$ cat config.mk
export PLATFORM = ihp-sg13g2
export DESIGN_NAME = rr_mux_arbiter
export DESIGN_NICKNAME = d
export VERILOG_FILES = /design/src/rtl/rr_mux_arbiter_pkg.sv /design/src/rtl/rr_mux_arbiter_mux.sv /design/src/rtl/rr_mux_arbiter.sv
export SDC_FILE = /design/constraint.sdc
export NUM_CORES = 1
export LEC_CHECK = 0
export BUFFER_PORTS_ARGS = -buffer_cell sg13g2_buf_4
export CAP_MARGIN = 25
export CORE_UTILIZATION = 61
export DETAILED_ROUTE_END_ITERATION = 7
export PLACE_DENSITY = 0.95
export SYNTH_ARGS = -nofsm -noshare
export SYNTH_HDL_FRONTEND = slang
export SYNTH_SLANG_ARGS = --single-unit
$ cat constraint.sdc
create_clock -name clk -period 4.25 [get_ports clk]
set_clock_uncertainty 0.1 [all_clocks]
set_input_delay 0.85 -clock clk [delete_from_list [all_inputs] [get_ports clk]]
set_output_delay 0.85 -clock clk [all_outputs]
set_load 0.01 [all_outputs]
$ cat src/rtl/rr_mux_arbiter_pkg.sv
// Shared definitions for the round-robin 8:1 mux arbiter: state encoding, sizes, search helper.
// Latency: n/a (types and a pure function only).
// Backpressure: n/a.
package rr_mux_arbiter_pkg;

  localparam int ARB_NUM_REQ = 8;
  localparam int ARB_SEL_W   = 3;

  typedef enum logic {
    ST_IDLE  = 1'b0,
    ST_GRANT = 1'b1
  } arb_state_e;

  typedef struct packed {
    logic                 found;
    logic [ARB_SEL_W-1:0] idx;
  } rr_pick_t;

  // First set bit of req at or above start, wrapping past the top index.
  function automatic rr_pick_t rr_pick(input logic [ARB_NUM_REQ-1:0] req,
                                       input logic [ARB_SEL_W-1:0]   start);
    rr_pick_t             res;
    logic [ARB_SEL_W-1:0] cand;
    res = '0;
    for (int k = 0; k < ARB_NUM_REQ; k++) begin
      cand = start + ARB_SEL_W'(k);
      if (!res.found && req[cand]) begin
        res.found = 1'b1;
        res.idx   = cand;
      end
    end
    return res;
  endfunction

endpackage

$ cat src/rtl/rr_mux_arbiter_mux.sv
// Plain 8:1 single-bit multiplexer.
// Latency: combinational.
// Backpressure: none.
module mux_8_1 (
  input  logic [7:0] data_in,
  input  logic [2:0] sel,
  output logic       data_out
);

  // Pick the selected data bit.
  always_comb begin
    data_out = data_in[sel];
  end

endmodule

$ cat src/rtl/rr_mux_arbiter.sv
// Round-robin arbiter owning an 8:1 mux; optional grant-hold timeout under ARB_TIMEOUT_EN.
// Latency: grant/select/valid one edge after req; data_out combinational from registered select.
// Backpressure: owner keeps the mux while its req is high (bounded by MAX_HOLD when ARB_TIMEOUT_EN).
module rr_mux_arbiter
  import rr_mux_arbiter_pkg::*;
#(
  parameter int NUM_REQ  = ARB_NUM_REQ,
  parameter int SEL_W    = ARB_SEL_W,
  parameter int MAX_HOLD = 16
) (
  input  logic               clk,
  input  logic               rst,
  input  logic [NUM_REQ-1:0] req,
  input  logic [NUM_REQ-1:0] data_in,
  output logic [NUM_REQ-1:0] grant,
  output logic [SEL_W-1:0]   select,
  output logic               valid,
  output logic               data_out
`ifdef ARB_TIMEOUT_EN
  ,
  output logic               timeout
`endif
);

  // The search helper and the mux are built for exactly eight requesters.
  if (NUM_REQ != ARB_NUM_REQ || SEL_W != ARB_SEL_W || MAX_HOLD < 1) begin : g_bad_cfg
    $error("rr_mux_arbiter: NUM_REQ must be 8, SEL_W 3, MAX_HOLD >= 1");
  end

  arb_state_e         state_q, state_d;
  logic [NUM_REQ-1:0] grant_q, grant_d;
  logic [SEL_W-1:0]   select_q, select_d;
  logic [SEL_W-1:0]   last_q, last_d;
  logic               valid_q, valid_d;
  rr_pick_t           pick;
  logic               release_own;
  logic               take;
  logic               mux_dat;

`ifdef ARB_TIMEOUT_EN
  localparam int HOLD_W = $clog2(MAX_HOLD + 1);
  logic [HOLD_W-1:0]  hold_cnt_q, hold_cnt_d;
  logic               timeout_q, timeout_d;
  logic               expire;
`endif

  // Next-state: pick the round-robin winner among requesters other than the current owner.
  always_comb begin
    state_d     = state_q;
    grant_d     = grant_q;
    select_d    = select_q;
    last_d      = last_q;
    valid_d     = valid_q;
    // Excluding the owner lets the same search serve idle, release and forced handoff.
    pick        = rr_pick(req & ~grant_q, last_q + SEL_W'(1));
    release_own = (state_q == ST_GRANT) && !req[select_q];
`ifdef ARB_TIMEOUT_EN
    hold_cnt_d  = hold_cnt_q;
    timeout_d   = 1'b0;
    expire      = (state_q == ST_GRANT) && req[select_q] &&
                  (hold_cnt_q >= HOLD_W'(MAX_HOLD));
    take        = pick.found && ((state_q == ST_IDLE) || release_own || expire);
`else
    take        = pick.found && ((state_q == ST_IDLE) || release_own);
`endif
    if (take) begin
      state_d  = ST_GRANT;
      grant_d  = NUM_REQ'(1) << pick.idx;
      select_d = pick.idx;
      last_d   = pick.idx;
      valid_d  = 1'b1;
`ifdef ARB_TIMEOUT_EN
      hold_cnt_d = HOLD_W'(1);
      timeout_d  = expire;
`endif
    end else if (release_own) begin
      // Nobody else waiting: go idle, keep select so the bus index stays stable.
      state_d = ST_IDLE;
      grant_d = '0;
      valid_d = 1'b0;
`ifdef ARB_TIMEOUT_EN
      hold_cnt_d = '0;
`endif
    end
`ifdef ARB_TIMEOUT_EN
    else if (state_q == ST_GRANT) begin
      // Limit reached with no contender: restart the count and keep the grant.
      hold_cnt_d = expire ? HOLD_W'(1) : hold_cnt_q + HOLD_W'(1);
    end
`endif
  end

  // State and registered outputs; last starts at 7 so requester 0 wins first.
  always_ff @(posedge clk or posedge rst) begin
    if (rst) begin
      state_q  <= ST_IDLE;
      grant_q  <= '0;
      select_q <= '0;
      last_q   <= SEL_W'(NUM_REQ - 1);
      valid_q  <= 1'b0;
`ifdef ARB_TIMEOUT_EN
      hold_cnt_q <= '0;
      timeout_q  <= 1'b0;
`endif
    end else begin
      state_q  <= state_d;
      grant_q  <= grant_d;
      select_q <= select_d;
      last_q   <= last_d;
      valid_q  <= valid_d;
`ifdef ARB_TIMEOUT_EN
      hold_cnt_q <= hold_cnt_d;
      timeout_q  <= timeout_d;
`endif
    end
  end

  mux_8_1 u_mux (
    .data_in  (data_in),
    .sel      (select_q),
    .data_out (mux_dat)
  );

  assign grant    = grant_q;
  assign select   = select_q;
  assign valid    = valid_q;
  assign data_out = valid_q & mux_dat;
`ifdef ARB_TIMEOUT_EN
  assign timeout  = timeout_q;
`endif

endmodule
$ cat ihp-sg13g2_excerpts/config.mk
# Excerpt of ihp-sg13g2/config.mk
# The design's config.mk overrides what is set with ?=.
export DONT_USE_CELLS += \
sg13g2_lgcp_1 \
sg13g2_sighold \
sg13g2_slgcp_1 \
sg13g2_dfrbp_2
export IO_PLACER_V ?= Metal2
export IO_PLACER_H ?= Metal3
export MIN_ROUTING_LAYER    ?= Metal2
export MAX_ROUTING_LAYER    ?= Metal5
$ cat ihp-sg13g2_excerpts/tech.lef
# Excerpt of ihp-sg13g2/lef/sg13g2_tech.lef
LAYER Metal1
  TYPE ROUTING ;
  DIRECTION HORIZONTAL ;
  PITCH 0.42 ;
  WIDTH 0.16 ;
END Metal1
LAYER Metal2
  TYPE ROUTING ;
  DIRECTION VERTICAL ;
  PITCH 0.48 ;
  WIDTH 0.20 ;
END Metal2
LAYER Metal3
  TYPE ROUTING ;
  DIRECTION HORIZONTAL ;
  PITCH 0.42 ;
  WIDTH 0.20 ;
END Metal3
LAYER Metal4
  TYPE ROUTING ;
  DIRECTION VERTICAL ;
  PITCH 0.48 ;
  WIDTH 0.20 ;
END Metal4
LAYER Metal5
  TYPE ROUTING ;
  DIRECTION HORIZONTAL ;
  PITCH 0.42 ;
  WIDTH 0.20 ;
END Metal5
# Excerpt of ihp-sg13g2/lef/sg13g2_stdcell.lef
SITE CoreSite
  CLASS CORE ;
  SIZE 0.48 BY 3.78 ;
END CoreSite
$ cat ihp-sg13g2_excerpts/setRC.tcl
# Excerpt of ihp-sg13g2/setRC.tcl
# kohm/um and pF/um, for estimates until the routed wires are extracted.
set_layer_rc -layer Metal2 -resistance 2.53519E-03 -capacitance 1.69121E-04
set_layer_rc -layer Metal3 -resistance 1.54329E-03 -capacitance 1.82832E-04
set_layer_rc -layer Metal4 -resistance 6.31424E-04 -capacitance 1.66454E-04
set_layer_rc -layer Metal5 -resistance 6.84051E-04 -capacitance 8.57431E-05
set_wire_rc -signal -resistance 2.07259E-03 -capacitance 1.73072E-04
set_wire_rc -clock -resistance 2.48603E-03 -capacitance 1.44812E-04
$ cat ihp-sg13g2_excerpts/cells.lib
/* Excerpt of the cell library that the flow read, with its values unchanged. It holds, for a
   selection of cell families, the type with the most total area after synthesis of run 1. Some
   cells of the worst setup path after synthesis of run 1 are included. Delay tables are given for
   some arcs of that path. Where several tables fit an arc's edges, the slowest sets its delay;
   tables that set no delay on this path are left out. The other tables are samples, cut to their
   first index points. Everything else is left out. */
/* ihp-sg13g2/lib/sg13g2_stdcell_typ_1p20V_25C.lib */
library (sg13g2_stdcell_typ_1p20V_25C) {
  delay_model : table_lookup;
  capacitive_load_unit (1,pf);
  leakage_power_unit : "1pW";
  time_unit : "1ns";
  voltage_unit : "1V";
  input_threshold_pct_fall : 50;
  input_threshold_pct_rise : 50;
  nom_temperature : 25;
  nom_voltage : 1.2;
  output_threshold_pct_fall : 50;
  output_threshold_pct_rise : 50;
  slew_lower_threshold_pct_fall : 20;
  slew_lower_threshold_pct_rise : 20;
  slew_upper_threshold_pct_fall : 80;
  slew_upper_threshold_pct_rise : 80;
  operating_conditions (sg13g2_stdcell_typ_1p20V_25C) {
    process : 1;
    temperature : 25;
    voltage : 1.2;
  }
  power_lut_template (POWER_7x7ds1) {
    variable_1 : input_transition_time;
    variable_2 : total_output_net_capacitance;
  }
  lu_table_template (TIMING_DELAY_7x7ds1) {
    variable_1 : input_net_transition;
    variable_2 : total_output_net_capacitance;
  }
  power_lut_template (passive_POWER_7x1ds1) {
    variable_1 : input_transition_time;
  }
  cell (sg13g2_a221oi_1) {
    area : 14.5152;
    pin (Y) {
      direction : "output";
      function : "!((A1*A2)+(B1*B2)+C1)";
      max_capacitance : 0.3;
      timing () {
        related_pin : "C1";
        timing_sense : negative_unate;
        timing_type : combinational;
        when : "(!A1 * !A2 * B1 * !B2)";
        cell_rise (TIMING_DELAY_7x7ds1) {
          index_1 ("0.0186, 0.0966, 0.174, 0.3294, 0.6408, 1.263, 2.5074");
          index_2 ("0.001, 0.0234, 0.039, 0.0648, 0.108, 0.18, 0.3");
          values ( \
            "0.0608354, 0.227885, 0.341697, 0.529318, 0.843513, 1.36626, 2.23792", \
            "0.0892334, 0.26018, 0.37449, 0.563122, 0.87719, 1.40026, 2.27207", \
            "0.109292, 0.292247, 0.406441, 0.594483, 0.909389, 1.43285, 2.30499", \
            "0.137198, 0.353747, 0.473468, 0.66322, 0.977477, 1.50082, 2.3732", \
            "0.175883, 0.451569, 0.591102, 0.796462, 1.11776, 1.64131, 2.51338", \
            "0.228116, 0.588272, 0.763505, 1.01112, 1.37087, 1.91693, 2.78838", \
            "0.29925, 0.771963, 1.00366, 1.3207, 1.76815, 2.39893, 3.33436" \
          );
        }
      }
    }
    pin (A1) {
      direction : "input";
      capacitance : 0.00296655;
    }
    pin (A2) {
      direction : "input";
      capacitance : 0.00300247;
    }
    pin (B1) {
      direction : "input";
      capacitance : 0.00292453;
    }
    pin (B2) {
      direction : "input";
      capacitance : 0.00302059;
    }
    pin (C1) {
      direction : "input";
      capacitance : 0.0028559;
    }
  }
  cell (sg13g2_buf_2) {
    area : 9.072;
    pin (X) {
      direction : "output";
      function : "A";
      max_capacitance : 0.6;
      timing () {
        related_pin : "A";
        timing_sense : positive_unate;
        timing_type : combinational;
        cell_rise (TIMING_DELAY_7x7ds1) {
          index_1 ("0.0186, 0.0966, 0.174, 0.3294, 0.6408, 1.263, 2.5074");
          index_2 ("0.001, 0.0468, 0.078, 0.1296, 0.216, 0.36, 0.6");
          values ( \
            "0.0560683, 0.126202, 0.169967, 0.241918, 0.362315, 0.562233, 0.895548", \
            "0.0935084, 0.164723, 0.20844, 0.280341, 0.400506, 0.601202, 0.934418", \
            "0.117733, 0.190429, 0.234213, 0.306203, 0.42641, 0.626761, 0.960431", \
            "0.152792, 0.229717, 0.272788, 0.344359, 0.46425, 0.664215, 0.997503", \
            "0.200937, 0.287749, 0.330368, 0.401223, 0.520785, 0.719891, 1.05289", \
            "0.26609, 0.368462, 0.411913, 0.48229, 0.601108, 0.800279, 1.13212", \
            "0.354724, 0.48041, 0.528316, 0.600564, 0.719995, 0.917843, 1.24889" \
          );
        }
      }
    }
    pin (A) {
      direction : "input";
      capacitance : 0.00261926;
    }
  }
  cell (sg13g2_dfrbpq_1) {
    area : 48.9888;
    cell_leakage_power : 510.516;
    pin (Q) {
      direction : "output";
      function : "IQ";
      max_capacitance : 0.3;
    }
    pin (CLK) {
      direction : "input";
      capacitance : 0.00276968;
      internal_power () {
        rise_power (passive_POWER_7x1ds1) {
          index_1 ("0.0186, 0.0966");
          values ( \
            "0.0110468, 0.0106605" \
          );
        }
      }
    }
    pin (D) {
      direction : "input";
      capacitance : 0.00141962;
    }
    pin (RESET_B) {
      direction : "input";
      capacitance : 0.00508666;
    }
    ff (IQ,IQN) {
      clear : "RESET_B'";
      clocked_on : "CLK";
      next_state : "D";
    }
  }
  cell (sg13g2_mux4_1) {
    area : 38.1024;
    cell_leakage_power : 464.975;
    pin (X) {
      direction : "output";
      function : "(A0*(!S0*!S1))+(A1*(S0*!S1))+(A2*(!S0*S1))+(A3*(S0*S1))";
      max_capacitance : 0.3;
      timing () {
        related_pin : "A3";
        timing_sense : positive_unate;
        timing_type : combinational;
        cell_fall (TIMING_DELAY_7x7ds1) {
          index_1 ("0.0186, 0.0966, 0.174, 0.3294, 0.6408, 1.263, 2.5074");
          index_2 ("0.001, 0.0234, 0.039, 0.0648, 0.108, 0.18, 0.3");
          values ( \
            "0.171646, 0.252591, 0.292632, 0.35304, 0.450289, 0.609899, 0.875172", \
            "0.202228, 0.283032, 0.323331, 0.383775, 0.480932, 0.640871, 0.905893", \
            "0.227146, 0.308496, 0.348614, 0.409296, 0.506531, 0.666243, 0.931639", \
            "0.267934, 0.351823, 0.392339, 0.453465, 0.551104, 0.710953, 0.976282", \
            "0.329568, 0.418673, 0.460433, 0.522594, 0.620875, 0.781179, 1.04643", \
            "0.412592, 0.512076, 0.556659, 0.621203, 0.719968, 0.880527, 1.14614", \
            "0.519973, 0.63789, 0.687234, 0.755539, 0.857572, 1.0203, 1.2863" \
          );
        }
      }
      internal_power () {
        related_pin : "S1";
        rise_power (POWER_7x7ds1) {
          index_1 ("0.0186, 0.0966, 0.174");
          index_2 ("0.001, 0.0234");
          values ( \
            "0.00743647, 0.00773567", \
            "0.00772987, 0.00809227", \
            "0.00800182, 0.00827592" \
          );
        }
      }
    }
    pin (A0) {
      direction : "input";
      capacitance : 0.0027824;
    }
    pin (A1) {
      direction : "input";
      capacitance : 0.00275974;
    }
    pin (A2) {
      direction : "input";
      capacitance : 0.00278105;
    }
    pin (A3) {
      direction : "input";
      capacitance : 0.00284281;
    }
    pin (S0) {
      direction : "input";
      capacitance : 0.00824878;
    }
    pin (S1) {
      direction : "input";
      capacitance : 0.00501805;
    }
  }
  cell (sg13g2_nand2_1) {
    area : 7.2576;
    cell_leakage_power : 81.2456;
    pin (Y) {
      direction : "output";
      function : "!(A*B)";
      max_capacitance : 0.3;
    }
    pin (A) {
      direction : "input";
      capacitance : 0.00288593;
    }
    pin (B) {
      direction : "input";
      capacitance : 0.00297812;
    }
  }
  cell (sg13g2_nor2_1) {
    area : 7.2576;
    cell_leakage_power : 82.9235;
    pin (Y) {
      direction : "output";
      function : "!(A+B)";
      max_capacitance : 0.3;
    }
    pin (A) {
      direction : "input";
      capacitance : 0.00304068;
    }
    pin (B) {
      direction : "input";
      capacitance : 0.00291906;
    }
  }
  cell (sg13g2_o21ai_1) {
    area : 9.072;
    cell_leakage_power : 126.64;
    pin (Y) {
      direction : "output";
      function : "!((A1+A2)*B1)";
      max_capacitance : 0.3;
    }
    pin (A1) {
      direction : "input";
      capacitance : 0.00337155;
    }
    pin (A2) {
      direction : "input";
      capacitance : 0.0033406;
    }
    pin (B1) {
      direction : "input";
      capacitance : 0.00320963;
    }
  }
}
* After elaboration in Yosys (flattened, before gate mapping)
Cells that the tools add are included.
Storage, ports and cells: register bits after elaboration 15, bits of input ports 18, output and inout port bits 13, logic and storage cells 77
Cells by class: $add $sub $neg 8, order comparisons 9, shifts and indexed selects 1, mux-type cells 32, bitwise operators 4, reductions and logical operators 19
Operator list (count):
- $lt 3x4->1 const B | 9
- $mux 4 | 8
- $bmux 1 s3 | 10
- $mux 8 | 2
- $add 3x3->3 const B | 4
- $mux 1 | 12
- $logic_and 1x1->1 | 9
- $and 8x8->8 | 1
- $logic_not 1->1 | 8
- $not 8->8 | 1
- $shl 1x3->8 const A | 1
- $add 3x1->3 const B | 2
- $add 3x2->3 const B | 2
- $reduce_bool 2->1 | 1
- $and 1x1->1 | 1
- $logic_or 1x1->1 | 1
- $not 1->1 | 1

* Depth between registers and ports, before layout
Gate-level depths: netlist of run 1.
depth in word-level cells 28, mapped depth 12, mapped depth without buffers 9

* Modules after synthesis
From an unflattened synthesis of run 1, not the netlist that was laid out.
Unflattened totals: cells, all modules 205, area total of the unflattened synthesis 3133.1 sq um
By module, submodules not included:
- rr_mux_arbiter | instances 1, cells each 202, area each 3038.8 sq um, sequential area each 734.8 sq um
- mux_8_1 | instances 1, cells each 3, area each 94.3 sq um, sequential area each 0.0 sq um

* Worst setup path after synthesis of run 1
OpenSTA, ideal clock, no wires.
path kind input to register, from input port req[3], to register select_q[1] (netlist: select[1]), library setup time 0.118 ns, arrival time 2.203 ns, data required time 4.032 ns, setup slack 1.829 ns, stages on the path 10, path through nor2b_1 mux4_1 or4_1 a221oi_1 a221oi_1 a21oi_2 nand3b_1 and4_1 buf_2 mux2_1
Between the ends: cells in the longest elaborated chain, start to end 26, elaborated cells on any way between the ends 45, classes of those cells 26 x mux; 1 x bitwise; 18 x reduce/logical
RTL lines:
- start: declaration | line rr_mux_arbiter.sv:13 | input logic [NUM_REQ-1:0] req,
- $and 8x8->8 | line rr_mux_arbiter.sv:55 | pick = rr_pick(req & ~grant_q, last_q + SEL_W'(1));
- $bmux 1 s3 | line rr_mux_arbiter_pkg.sv:27 | if (!res.found && req[cand]) begin
- $mux 1 (implied by the code) | line rr_mux_arbiter_pkg.sv:27
- $mux 4 | line rr_mux_arbiter_pkg.sv:27
- $logic_not 1->1 | line rr_mux_arbiter_pkg.sv:27
- $logic_and 1x1->1 | line rr_mux_arbiter_pkg.sv:27
- $mux 4 | line rr_mux_arbiter_pkg.sv:27
- $logic_not 1->1 | line rr_mux_arbiter_pkg.sv:27
- (+10 left out)
- $mux 4 | line rr_mux_arbiter_pkg.sv:27
- $logic_not 1->1 | line rr_mux_arbiter_pkg.sv:27
- $logic_and 1x1->1 | line rr_mux_arbiter_pkg.sv:27
- $mux 4 | line rr_mux_arbiter_pkg.sv:27
- $logic_not 1->1 | line rr_mux_arbiter_pkg.sv:27
- $logic_and 1x1->1 | line rr_mux_arbiter_pkg.sv:27
- $mux 4 | line rr_mux_arbiter_pkg.sv:27
- $logic_and 1x1->1 | line rr_mux_arbiter.sv:64 | take = pick.found && ((state_q == ST_IDLE) || release_own);
- end signal: assignment | line rr_mux_arbiter.sv:108 | select_q <= select_d;
- end: declaration | line rr_mux_arbiter.sv:32 | logic [SEL_W-1:0] select_q, select_d;
Parallel ways exist; a longest one is shown, timed or not. The select of a mux whose other input is x is not followed. A chain may end at the register's enable or synchronous reset.

* Worst setup path in the final report of run 1
from input port req[5], to register grant_q[3] (netlist: grant[3])
Between the ends: cells in the longest elaborated chain, start to end 27, elaborated cells on any way between the ends 48, classes of those cells 1 x shift; 27 x mux; 1 x bitwise; 19 x reduce/logical
RTL lines:
- $and 8x8->8 | line rr_mux_arbiter.sv:55
- $bmux 1 s3 | line rr_mux_arbiter_pkg.sv:27
- $mux 1 (implied by the code) | line rr_mux_arbiter_pkg.sv:27
- $mux 4 | line rr_mux_arbiter_pkg.sv:27
- $logic_not 1->1 | line rr_mux_arbiter_pkg.sv:27
- $logic_and 1x1->1 | line rr_mux_arbiter_pkg.sv:27
- $mux 4 | line rr_mux_arbiter_pkg.sv:27
- $logic_not 1->1 | line rr_mux_arbiter_pkg.sv:27
- (+11 left out)
- $logic_not 1->1 | line rr_mux_arbiter_pkg.sv:27
- $logic_and 1x1->1 | line rr_mux_arbiter_pkg.sv:27
- $mux 4 | line rr_mux_arbiter_pkg.sv:27
- $logic_not 1->1 | line rr_mux_arbiter_pkg.sv:27
- $logic_and 1x1->1 | line rr_mux_arbiter_pkg.sv:27
- $mux 4 | line rr_mux_arbiter_pkg.sv:27
- $shl 1x3->8 or $logic_and 1x1->1 (tied branches) | line rr_mux_arbiter.sv:68, rr_mux_arbiter.sv:64
- $mux 8 or $reduce_bool 2->1 (tied branches)
- end signal: assignment | line rr_mux_arbiter.sv:107 | grant_q <= grant_d;
- end: declaration | line rr_mux_arbiter.sv:31 | logic [NUM_REQ-1:0] grant_q, grant_d;
Parallel ways exist; a longest one is shown, timed or not. The select of a mux whose other input is x is not followed.

* Cells and area after synthesis of run 1, for the excerpt's cell types
Cells by type:
- dfrbpq_1 | count 15, area 734.8 sq um
- mux4_1 | count 16, area 609.6 sq um
- o21ai_1 | count 18, area 163.3 sq um
- nor2_1 | count 20, area 145.2 sq um
- nand2_1 | count 17, area 123.4 sq um
- a221oi_1 | count 4, area 58.1 sq um
- buf_2 | count 3, area 27.2 sq um
- other types (23) | count 105, area 1202.6 sq um
- total | count 198, area 3064.1 sq um

* Cell delays on the worst setup path before layout of run 1
OpenSTA, ideal clock, no wires.
Start of the path: path kind input to register, arrival at the input port 0.8500 ns
Arcs:
- nor2b_1 | arc B_N->Y, edge in and out fall->fall, input transition 0.0000 ns, load 0.0168 pF, arc delay 0.0889 ns
- mux4_1 | arc A3->X, edge in and out fall->fall, input transition 0.0688 ns, load 0.0113 pF, arc delay 0.2286 ns
- or4_1 | arc A->X, edge in and out fall->fall, input transition 0.0639 ns, load 0.0028 pF, arc delay 0.2084 ns
- a221oi_1 | arc C1->Y, edge in and out fall->rise, input transition 0.0415 ns, load 0.0121 pF, arc delay 0.1522 ns
- a221oi_1 | arc A1->Y, edge in and out rise->fall, input transition 0.2208 ns, load 0.0055 pF, arc delay 0.1482 ns
- a21oi_2 | arc B1->Y, edge in and out fall->rise, input transition 0.1150 ns, load 0.0080 pF, arc delay 0.0926 ns
- nand3b_1 | arc A_N->Y, edge in and out rise->rise, input transition 0.0737 ns, load 0.0057 pF, arc delay 0.0921 ns
- and4_1 | arc D->X, edge in and out rise->rise, input transition 0.0541 ns, load 0.0027 pF, arc delay 0.1585 ns
- buf_2 | arc A->X, edge in and out rise->rise, input transition 0.0378 ns, load 0.0198 pF, arc delay 0.0942 ns
- mux2_1 | arc A1->X, edge in and out rise->rise, input transition 0.0520 ns, load 0.0014 pF, arc delay 0.0894 ns
At the end point: arrival time 2.2032 ns, data required time 4.0320 ns, setup slack 1.8288 ns

==> flow_summary_export.csv, run 1 <==
group,metric,value,unit
status,outcome,"complete, no violations",
placement,gp_congestion,0.496,
floorplan,die_h,106,microns
detailed_routing,postRouteAntennaNets,0,
timing,period_share,62.7,%
power_and_ir_drop,p_leak,103,nW
cells_and_area,diodes,0,
timing,fmax,375,MHz
clocking,ctsLongestPathBuffers,2,
clocking,cts-hold-fix-buffers,0,
cells_and_area,nets,256,
global_routing,grt_antenna_before_repair,0,
detailed_routing,drt-initial-drc-count,189,
clocking,tritoncts,"done",
timing,fanout_violations,0,
clocking,numCtsBuffers,5,
cells_and_area,drive_above_1_share,18.1,%
timing,setup_viol,0,
power_and_ir_drop,vdd_drop_max,2.84,mV
power_and_ir_drop,pwr-share-seq,23.9,%
power_and_ir_drop,p_clk_share,5.9,%
power_and_ir_drop,power_density,376,nW/um^2
power_and_ir_drop,p_int,0.000758,W
flow_run,maxCapViolations,0,
setup_path,max_stage_delay,0.27,ns
setup_path,crit_cells,11,
synthesis,synth_cell_types,30,
placement,port_buffers,30,
synthesis,netlist.area_leader.share,24.0,%
clocking,cts_sinks,15,
floorplan,boundaryPins,31,
synthesis,yosysMostFrequentCell,"nor2_1",
floorplan,initial_core_util,63.8,%
timing,relSlewSlack,82.3,%
floorplan,dieArea,11200,sq um
power_and_ir_drop,p_total,0.00133,W
clocking,clk_latency,0.19,ns
setup_path,endpoint,"grant[3]",
synthesis,synthTopCellsByCount,"20 x nor2_1, 18 x o21ai_1, 17 x nand2_1, 16 x mux4_1, 15 x dfrbpq_1",
synthesis,synth_fp_nets,216,
synthesis,avgSynthCellArea,15.5,sq um
power_and_ir_drop,switchingPower,0.000570,W
clocking,cts-root-buf,"buf_4",
floorplan,die_x,106,microns
floorplan,nWellTaps,0,
setup_path,crit_path_frequent_cell,"a221oi_1",
synthesis,yosysWarningCount,1,
detailed_routing,wl,7350,microns
global_routing,grtUsageTotal,9.78,%
setup_path,crit_buf_inv,2,
placement,place_inst,231,
clocking,h-tree-depth,2,
timing,hold_viol_final,0,
placement,place.detailed.hpwl,5970,microns
synthesis,yosys-top-cells-area,"dfrbpq_1 24%, mux4_1 20%, mux2_1 8.3%",
cells_and_area,synthToLayoutAreaGrowth,15.3,%
clocking,cts_resized,0,
setup_path,r2r_slack,1.85,ns
detailed_routing,vias_per_cell,7.63,
global_routing,first_global_vias,1763,
setup_path,crit_start,"req[5]",
clocking,path_clk_slew,0.04,ns
setup_path,start_kind,"primary input",
floorplan,core,4800,sq um
setup_path,r2r-end,"grant[3]",
timing,maxSlewViolCount,0,
timing,worst_slew_pin_slew,0.443,ns
synthesis,synth_cells,198,
detailed_routing,wl_per_cell,31.0,microns
setup_path,path_class,"primary input to register",
detailed_routing,drc_errors,0,
detailed_routing,drt_pass1_iterations,4,
setup_path,required,4.20,ns
setup_path,rr_startpoint,"last_q[0]",
synthesis,ys_seq_area_share,24.0,%
synthesis,synthFlopType,"dfrbpq_1",
synthesis,synth_top_cell_by_area,"dfrbpq_1",
min_path,min_path_cells,2,
timing,whs,0.218,ns
timing,totalNegativeSetupSlack,0,ns
setup_path,r2r_cells,11,
min_path,hp-class,"register to register",
setup_path,crit_slowest_cell,"nand4_1",
global_routing,grt_pass1_wl,11900,microns
power_and_ir_drop,p_comb_share,70.2,%
cells_and_area,fin_cells,237,
setup_path,arrival,2.62,ns
timing,rsz0062_at_grt,"no",
setup_path,critical_path.top_delay_family,"simple AND/OR/NAND/NOR gates",
synthesis,syn-cell-area,3060,sq um
global_routing,grt_max_degree,9,
synthesis,synth-seq-cells,15,
power_and_ir_drop,swShare,42.9,%
global_routing,gr-total-overflow,0,
setup_path,cp_cell_sequence,"buf_4 -> nor2b_2 -> buf_1 -> mux4_1 -> or4_1 -> a221oi_1 -> a221oi_1 -> a21oi_2 -> nand3b_1 -> nand4_1 -> o21ai_1",
detailed_routing,vias,1808,
setup_path,cp-end-kind,"register",
setup_path,cp_max_fo,7,
floorplan,core.rowCount,18,
clocking,cts_setup_buffers,0,
min_path,min_from,"grant[2]",
timing,fin_crit,2.66,ns
==> per-layer routing <==
layer / GRT usage [%] / vias up / wire length, microns
Metal1: - / 849 / -
Metal2: 26.8 / 804 / 3700
Metal3: 13.2 / 151 / 2870
Metal4: 0.921 / 4 / 767
Metal5: 0 / - / 14
==> kinds of logic (layout without fill, tap and decap cells) <==
logic type / Yosys count / after routing / synth area share [%]
AO/OA/AOI/OAI: 42 / 42 / 13.9
XOR/XNOR: 2 / 2 / 0.947
buffers and inverters: 15 / 54 / 5.86
flip-flops: 15 / 15 / 24.0
multiplexers: 30 / 30 / 28.2
AND/OR/NAND/NOR: 94 / 94 / 27.1
==> state kept, by name (all words and copies together) (netlist names) <==
register,count
valid,1
select,3
grant,8
last_q,3
==> cell usage in the layout, fill, tap and decap left out <==
master	instances
nor3_1	4
nand2b_1	10
nand3_1	9
nand4_1	6
and4_1	1
a221oi_1	4
dfrbpq_1	15
mux4_1	16
buf_1	13
inv_2	1
mux2_1	14
nor2b_1	12
and2_1	7
a21oi_1	9
nor2_1	20
nor2b_2	4
nor4_1	1
o21ai_1	18
xnor2_1	2
inv_1	3
inv_4	2
or4_1	1
a21oi_2	1
nand2_1	17
nand3b_1	2
buf_4	35
a22oi_1	10
==> final cells by class <==
class | count | area [sq um]
clock buffer | 5 | 72.6
clock inverter | 1 | 5.44
fill | 225 | 1270
inverter | 5 | 39.9
multi-input combinational | 168 | 2150
sequential | 15 | 735
timing repair buffer | 43 | 530
==> worst reg2reg max path, stage by stage, from the launching register on <==
cell      delay (ns)
dfrbpq_1        0.20
buf_1           0.16
buf_1           0.17
and2_1          0.18
a22oi_1         0.13
nand4_1         0.20
a221oi_1        0.29
a221oi_1        0.17
a21oi_2         0.12
nand3b_1        0.12
nand4_1         0.27
o21ai_1         0.14
==> worst min-delay path by stage <==
| stage | end | slack (ns) |
|---|---|---|
| finish | grant[2] | 0.22 |
| global route | grant[2] | 0.25 |
| CTS | grant[2] | 0.22 |
| detailed placement | grant[2] | 0.21 |
| global placement | grant[2] | 0.20 |
| floorplan | grant[3] | 0.21 |
==> power by group through the flow <==
| stage | combinational, W | clock [W] | sequential (W) |
|---|---|---|---|
| 5_1_grt | 0.000995 | 0.0000860 | 0.000323 |
| 6_report | 0.000932 | 0.0000781 | 0.000317 |
| 2_1_floorplan | 0.000728 | 0 | 0.000309 |
| 3_5_place_dp | 0.000906 | 0 | 0.000318 |
| 4_1_cts | 0.000913 | 0.0000794 | 0.000317 |
| 3_3_place_gp | 0.000870 | 0 | 0.000317 |
==> through the flow <==
stage	instance area (sq um)	worst slack, ns	utilization (%)
floorplan	3060	1.83	-
global placement	3450	1.53	72.0
detailed placement	3450	1.43	72.0
CTS	3530	1.63	73.6
global route	3530	1.47	73.6
finish	3530	1.59	73.6
Note: power is estimated with default switching activity, not from simulation.
==> inputs of run 2 (changes only) <==
--- a/config.mk
+++ b/config.mk
@@ -5,11 +5,12 @@
 export SDC_FILE = /design/constraint.sdc
 export NUM_CORES = 1
 export LEC_CHECK = 0
+export ABC_AREA = 1
 export BUFFER_PORTS_ARGS = -buffer_cell sg13g2_buf_4
 export CAP_MARGIN = 25
-export CORE_UTILIZATION = 61
+export CORE_UTILIZATION = 51
 export DETAILED_ROUTE_END_ITERATION = 7
-export PLACE_DENSITY = 0.95
+export PLACE_DENSITY = 0.88
 export SYNTH_ARGS = -nofsm -noshare
 export SYNTH_HDL_FRONTEND = slang
 export SYNTH_SLANG_ARGS = --single-unit
==> constraint.sdc (replaced) <==
create_clock -name clk -period 2.4 [get_ports clk]
set_clock_uncertainty 0.1 [all_clocks]
set_input_delay 0.48 -clock clk [delete_from_list [all_inputs] [get_ports clk]]
set_output_delay 0.48 -clock clk [all_outputs]
set_load 0.01 [all_outputs]
==> flow_summary_export.csv, run 2 <==
group,metric,value,unit
global_routing,grt_max_degree,9,
synthesis,netlist.area_leader.share,28.3,%
min_path,min_path_cells,2,
setup_path,rr_startpoint,"last_q[1]",
synthesis,synth_cell_types,21,
min_path,min_from,"select[1]",
detailed_routing,vias_per_cell,5.76,
cells_and_area,synthToLayoutAreaGrowth,21.1,%
setup_path,cp-end-kind,"register",
synthesis,syn-cell-area,2600,sq um
setup_path,arrival,2.06,ns
clocking,cts-root-buf,"buf_4",
cells_and_area,largest_reg_flops,8,
setup_path,r2r_cells,16,
cells_and_area,fillers,263,
cells_and_area,drive_above_1_share,17.0,%
timing,fanout_violations,0,
floorplan,nWellTaps,0,
timing,maxSlewViolCount,0,
timing,period_share,87.5,%
timing,rsz0062_at_grt,"no",
global_routing,gr-total-overflow,0,
timing,fin_crit,2.10,ns
timing,relSlewSlack,89.1,%
floorplan,core,4830,sq um
clocking,numCtsBuffers,5,
synthesis,ys_seq_area_share,28.3,%
setup_path,r2r-end,"grant[3]",
clocking,tritoncts,"done",
synthesis,avgSynthCellArea,10.8,sq um
detailed_routing,drc_errors,0,
setup_path,required,2.36,ns
synthesis,yosysWarningCount,1,
timing,whs,0.207,ns
clocking,path_clk_slew,0.03,ns
detailed_routing,drt-initial-drc-count,87,
floorplan,core.rowCount,18,
placement,gp_congestion,0.477,
timing,worst_slew_pin_slew,0.274,ns
setup_path,path_class,"register to register",
synthesis,synthTopCellsByCount,"58 x nand3_1, 54 x nand2_1, 30 x inv_1, 23 x nor2_1, 17 x a21oi_1",
detailed_routing,postRouteAntennaNets,0,
detailed_routing,vias,1630,
min_path,hp-class,"register to register",
synthesis,synth_top_cell_by_area,"dfrbpq_1",
cells_and_area,nets,302,
timing,fmax,476,MHz
global_routing,grtUsageTotal,7.39,%
synthesis,synth-seq-cells,15,
synthesis,synthFlopType,"dfrbpq_1",
synthesis,yosys-top-cells-area,"dfrbpq_1 28%, nand3_1 20%, nand2_1 15%",
status,outcome,"complete, no violations",
detailed_routing,wl_per_cell,19.7,microns
clocking,clk_latency,0.18,ns
global_routing,grt_antenna_before_repair,0,
clocking,cts-hold-fix-buffers,0,
clocking,h-tree-depth,2,
flow_run,maxCapViolations,0,
clocking,ctsLongestPathBuffers,2,
setup_path,start_kind,"register",
global_routing,grt_pass1_wl,9370,microns
floorplan,initial_core_util,53.8,%
detailed_routing,drt_pass1_iterations,4,
min_path,hold_end,"select[1]",
setup_path,cp_max_fo,7,
placement,port_buffers,30,
synthesis,yosysMostFrequentCell,"nand3_1",
clocking,cts_sinks,15,
detailed_routing,wl,5560,microns
global_routing,first_global_vias,1616,
timing,setup_viol,0,
synthesis,synth_cells,241,
synthesis,synth_fp_nets,259,
cells_and_area,diodes,0,
timing,hold_viol_final,0,
clocking,cts_resized,0,
floorplan,boundaryPins,31,
timing,totalNegativeSetupSlack,0,ns
placement,place.detailed.hpwl,4810,microns
cells_and_area,layout_commonest_cell,"nand3_1",
cells_and_area,final_core_utilization,65.1,%
cells_and_area,mostFrequentLayoutCells,"58 x nand3_1, 54 x nand2_1, 35 x buf_4",
floorplan,die_h,106,microns
setup_path,r2r_slack,0.30,ns
floorplan,die_x,106,microns
floorplan,dieArea,11300,sq um
[run 2: cell types whose count changed in the layout (fill, tap and decap cells not counted), moves of 6 or more]
cell and delta:
and2_1 -7, a21oi_1 +8, nand3_1 +49, nand2_1 +37
nor2b_1 -8, a22oi_1 -9, inv_1 +28, mux2_1 -13
mux4_1 -16, nand4_1 -6, o21ai_1 -7
[run 2: routing by layer]
| metal | routed length [microns] | part of all wire, % | up-vias | GRT usage, % |
|---|---|---|---|---|
| Metal5 | 0 | 0 | - | 0 |
| Metal4 | 105 | 1.9 | 0 | 0.130 |
| Metal3 | 2380 | 43 | 23 | 11.6 |
| Metal2 | 3080 | 55 | 727 | 18.7 |
| Metal1 | - | - | 880 | - |
[run 2: per-stage QoR]
stage	std cells	area (sq um)	setup slack (ns)
floorplan	241	2600	0.721
global placement	275	3050	0.319
detailed placement	275	3050	0.212
CTS	281	3130	0.197
global route	283	3150	0.0686
finish	283	3150	0.299
[run 2: cell type report]
type	instances	area, sq um	share of cell area [%]
inverters	32	178	5.65
multi-input cells	190	1650	52.3
clock buffers	5	72.6	2.31
flip-flops and latches	15	735	23.3
clock inverters	1	5.44	0.173
repair buffers	40	510	16.2
[run 2: critical path: stages, from the launching register on]
cell and delay, ns:
dfrbpq_1 0.24, buf_1 0.17, xnor2_1 0.18, nor2_1 0.06
nor2b_1 0.13, inv_1 0.10, nand2_2 0.05, nand2_2 0.08
inv_2 0.04, nand3_1 0.11, nor3_2 0.11, nand3_1 0.15
nand2_2 0.08, buf_1 0.17, nor2b_2 0.09, nand3_1 0.06
nand2_1 0.05
[run 2: kinds of logic (layout without fill, tap and decap cells)]
family	count (synthesis)	after routing	share of synthesized area (%)
AND/OR/NAND/NOR	157	157	50.8
buffers and inverters	36	78	8.37
AO/OA/AOI/OAI	29	29	10.2
flip-flops	15	15	28.3
XOR/XNOR	3	3	1.67
multiplexers	1	1	0.698
[run 2: worst max path at each step]
| stage | to | depth (start not counted) | start | slack (ns) |
|---|---|---|---|---|
| finish | grant[3] | 16 | last_q[1] | 0.30 |
| floorplan | grant[1] | 12 | req[2] | 0.72 |
| CTS | grant[7] | 14 | last_q[1] | 0.20 |
| detailed placement | grant[7] | 14 | last_q[1] | 0.21 |
| global placement | grant[0] | 12 | req[6] | 0.32 |
| global route | grant[3] | 16 | last_q[1] | 0.07 |
[run 2: what timing repair did]
item,4_1_cts,5_1_grt
endpoints found under the hold margin,0,0
setup endpoints to repair,0,8
setup buffers,0,2
Power of run 2 is left out: the tool's default activity adds up to more than one toggle a clock period on the data nets, which glitch-free logic cannot reach.
==> inputs of run 3 (changes only) <==
--- a/config.mk
+++ b/config.mk
@@ -6,11 +6,12 @@
 export NUM_CORES = 1
 export LEC_CHECK = 0
 export ABC_AREA = 1
-export BUFFER_PORTS_ARGS = -buffer_cell sg13g2_buf_4
+export BUFFER_PORTS_ARGS = -buffer_cell sg13g2_buf_1
 export CAP_MARGIN = 25
-export CORE_UTILIZATION = 51
+export CORE_ASPECT_RATIO = 1.4
+export CORE_UTILIZATION = 45
 export DETAILED_ROUTE_END_ITERATION = 7
-export PLACE_DENSITY = 0.88
+export PLACE_DENSITY = 0.8
 export SYNTH_ARGS = -nofsm -noshare
 export SYNTH_HDL_FRONTEND = slang
 export SYNTH_SLANG_ARGS = --single-unit
==> flow_summary_export.csv, run 3 (synthesized netlist as in run 2, its figures left out) <==
group,metric,value,unit
timing,totalNegativeSetupSlack,0,ns
clocking,h-tree-depth,2,
floorplan,core,5550,sq um
clocking,cts_sinks,15,
detailed_routing,drt_pass1_iterations,4,
timing,hold_viol_final,0,
clocking,path_clk_slew,0.03,ns
clocking,ctsLongestPathBuffers,2,
flow_run,maxCapViolations,0,
detailed_routing,vias,1726,
timing,rsz0062_at_grt,"no",
timing,relSlewSlack,86.2,%
detailed_routing,drt-initial-drc-count,94,
setup_path,rr_startpoint,"last_q[1]",
setup_path,cp_max_fo,8,
floorplan,die_x,99.2,microns
placement,port_buffers,30,
timing,maxSlewViolCount,0,
setup_path,r2r_cells,15,
floorplan,boundaryPins,31,
global_routing,gr-total-overflow,0,
cells_and_area,nets,299,
floorplan,die_h,125,microns
detailed_routing,vias_per_cell,6.16,
floorplan,nWellTaps,0,
detailed_routing,drc_errors,0,
status,outcome,"complete, no violations",
cells_and_area,largest_reg_flops,8,
clocking,clk_latency,0.18,ns
timing,worst_slew_pin_slew,0.345,ns
min_path,min_path_cells,2,
global_routing,grt_antenna_before_repair,0,
setup_path,cp-end-kind,"register",
clocking,cts-root-buf,"buf_4",
timing,period_share,88.5,%
cells_and_area,mostFrequentLayoutCells,"58 x nand3_1, 54 x nand2_1, 36 x buf_1",
timing,fmax,471,MHz
timing,fin_crit,2.12,ns
placement,gp_congestion,0.479,
clocking,tritoncts,"done",
min_path,hp-class,"register to register",
timing,setup_viol,0,
setup_path,r2r-end,"grant[1]",
floorplan,dieArea,12400,sq um
floorplan,core.rowCount,23,
detailed_routing,postRouteAntennaNets,0,
cells_and_area,drive_above_1_share,6.43,%
setup_path,required,2.36,ns
global_routing,grtUsageTotal,6.77,%
global_routing,grt_max_degree,9,
global_routing,first_global_vias,1596,
min_path,min_from,"grant[1]",
cells_and_area,diodes,0,
detailed_routing,wl,5840,microns
setup_path,r2r_slack,0.28,ns
setup_path,arrival,2.08,ns
timing,fanout_violations,0,
setup_path,start_kind,"register",
cells_and_area,synthToLayoutAreaGrowth,12.1,%
detailed_routing,wl_per_cell,20.9,microns
placement,place.detailed.hpwl,4970,microns
setup_path,path_class,"register to register",
clocking,cts-hold-fix-buffers,0,
cells_and_area,layout_commonest_cell,"nand3_1",
global_routing,grt_pass1_wl,9420,microns
clocking,numCtsBuffers,5,
floorplan,initial_core_util,46.8,%
min_path,hold_end,"grant[1]",
cells_and_area,fillers,357,
==> run 3: metrics by stage <==
step           setup slack, ns  util, %  hold WS (ns)  cells  instance area [sq um]
2_1_floorplan            0.721        -         0.204    241                   2600
3_5_place_dp             0.224     50.8         0.195    273                   2820
4_1_cts                  0.205     52.2         0.204    279                   2900
3_3_place_gp             0.326     50.8         0.192    273                   2820
6_report                 0.276     52.5         0.204    280                   2910
5_1_grt                 0.0389     52.5         0.222    280                   2910
==> run 3: critical path, stage by stage (launching register included) <==
cell      delay (ns)
dfrbpq_1        0.27
xnor2_1         0.34
inv_2           0.13
nand3_1         0.08
nand2_1         0.07
nand2_1         0.04
nand2_1         0.12
nand2_1         0.11
nor3_2          0.06
nand2_1         0.05
a21oi_1         0.08
a21oi_1         0.09
nand2_1         0.06
nor2_1          0.23
nand3_1         0.13
nand2_1         0.05
==> run 3: final cells by class <==
cell class	instances	area, sq um	area share [%]
multi-input cells	190	1650	56.5
flip-flops and latches	15	735	25.2
repair buffers	37	276	9.46
inverters	32	178	6.10
clock buffers	5	72.6	2.49
clock inverters	1	5.44	0.187
==> run 3: how the worst max path moves through the flow <==
| stage | slack [ns] | start | end | depth (start not counted) |
|---|---|---|---|---|
| after CTS | 0.20 | last_q[1] | grant[3] | 11 |
| final | 0.28 | last_q[1] | grant[1] | 15 |
| after floorplan | 0.72 | req[2] | grant[1] | 12 |
| after detailed placement | 0.22 | last_q[1] | grant[3] | 11 |
| after global routing | 0.04 | last_q[1] | grant[4] | 15 |
| after global placement | 0.33 | req[1] | grant[1] | 15 |
==> run 3: what timing repair did <==
action	in CTS	in global routing
resized for setup	0	0
endpoints found under the setup margin	0	8
setup buffers	0	1
==> run 3: layer usage <==
metal	wire length, microns	GRT usage, %	vias to the layer above
Metal1	-	-	883
Metal2	3280	20.2	760
Metal3	1990	8.03	83
Metal4	569	0.154	0
Metal5	0	0	-
Power of run 3 is left out for the same reason.
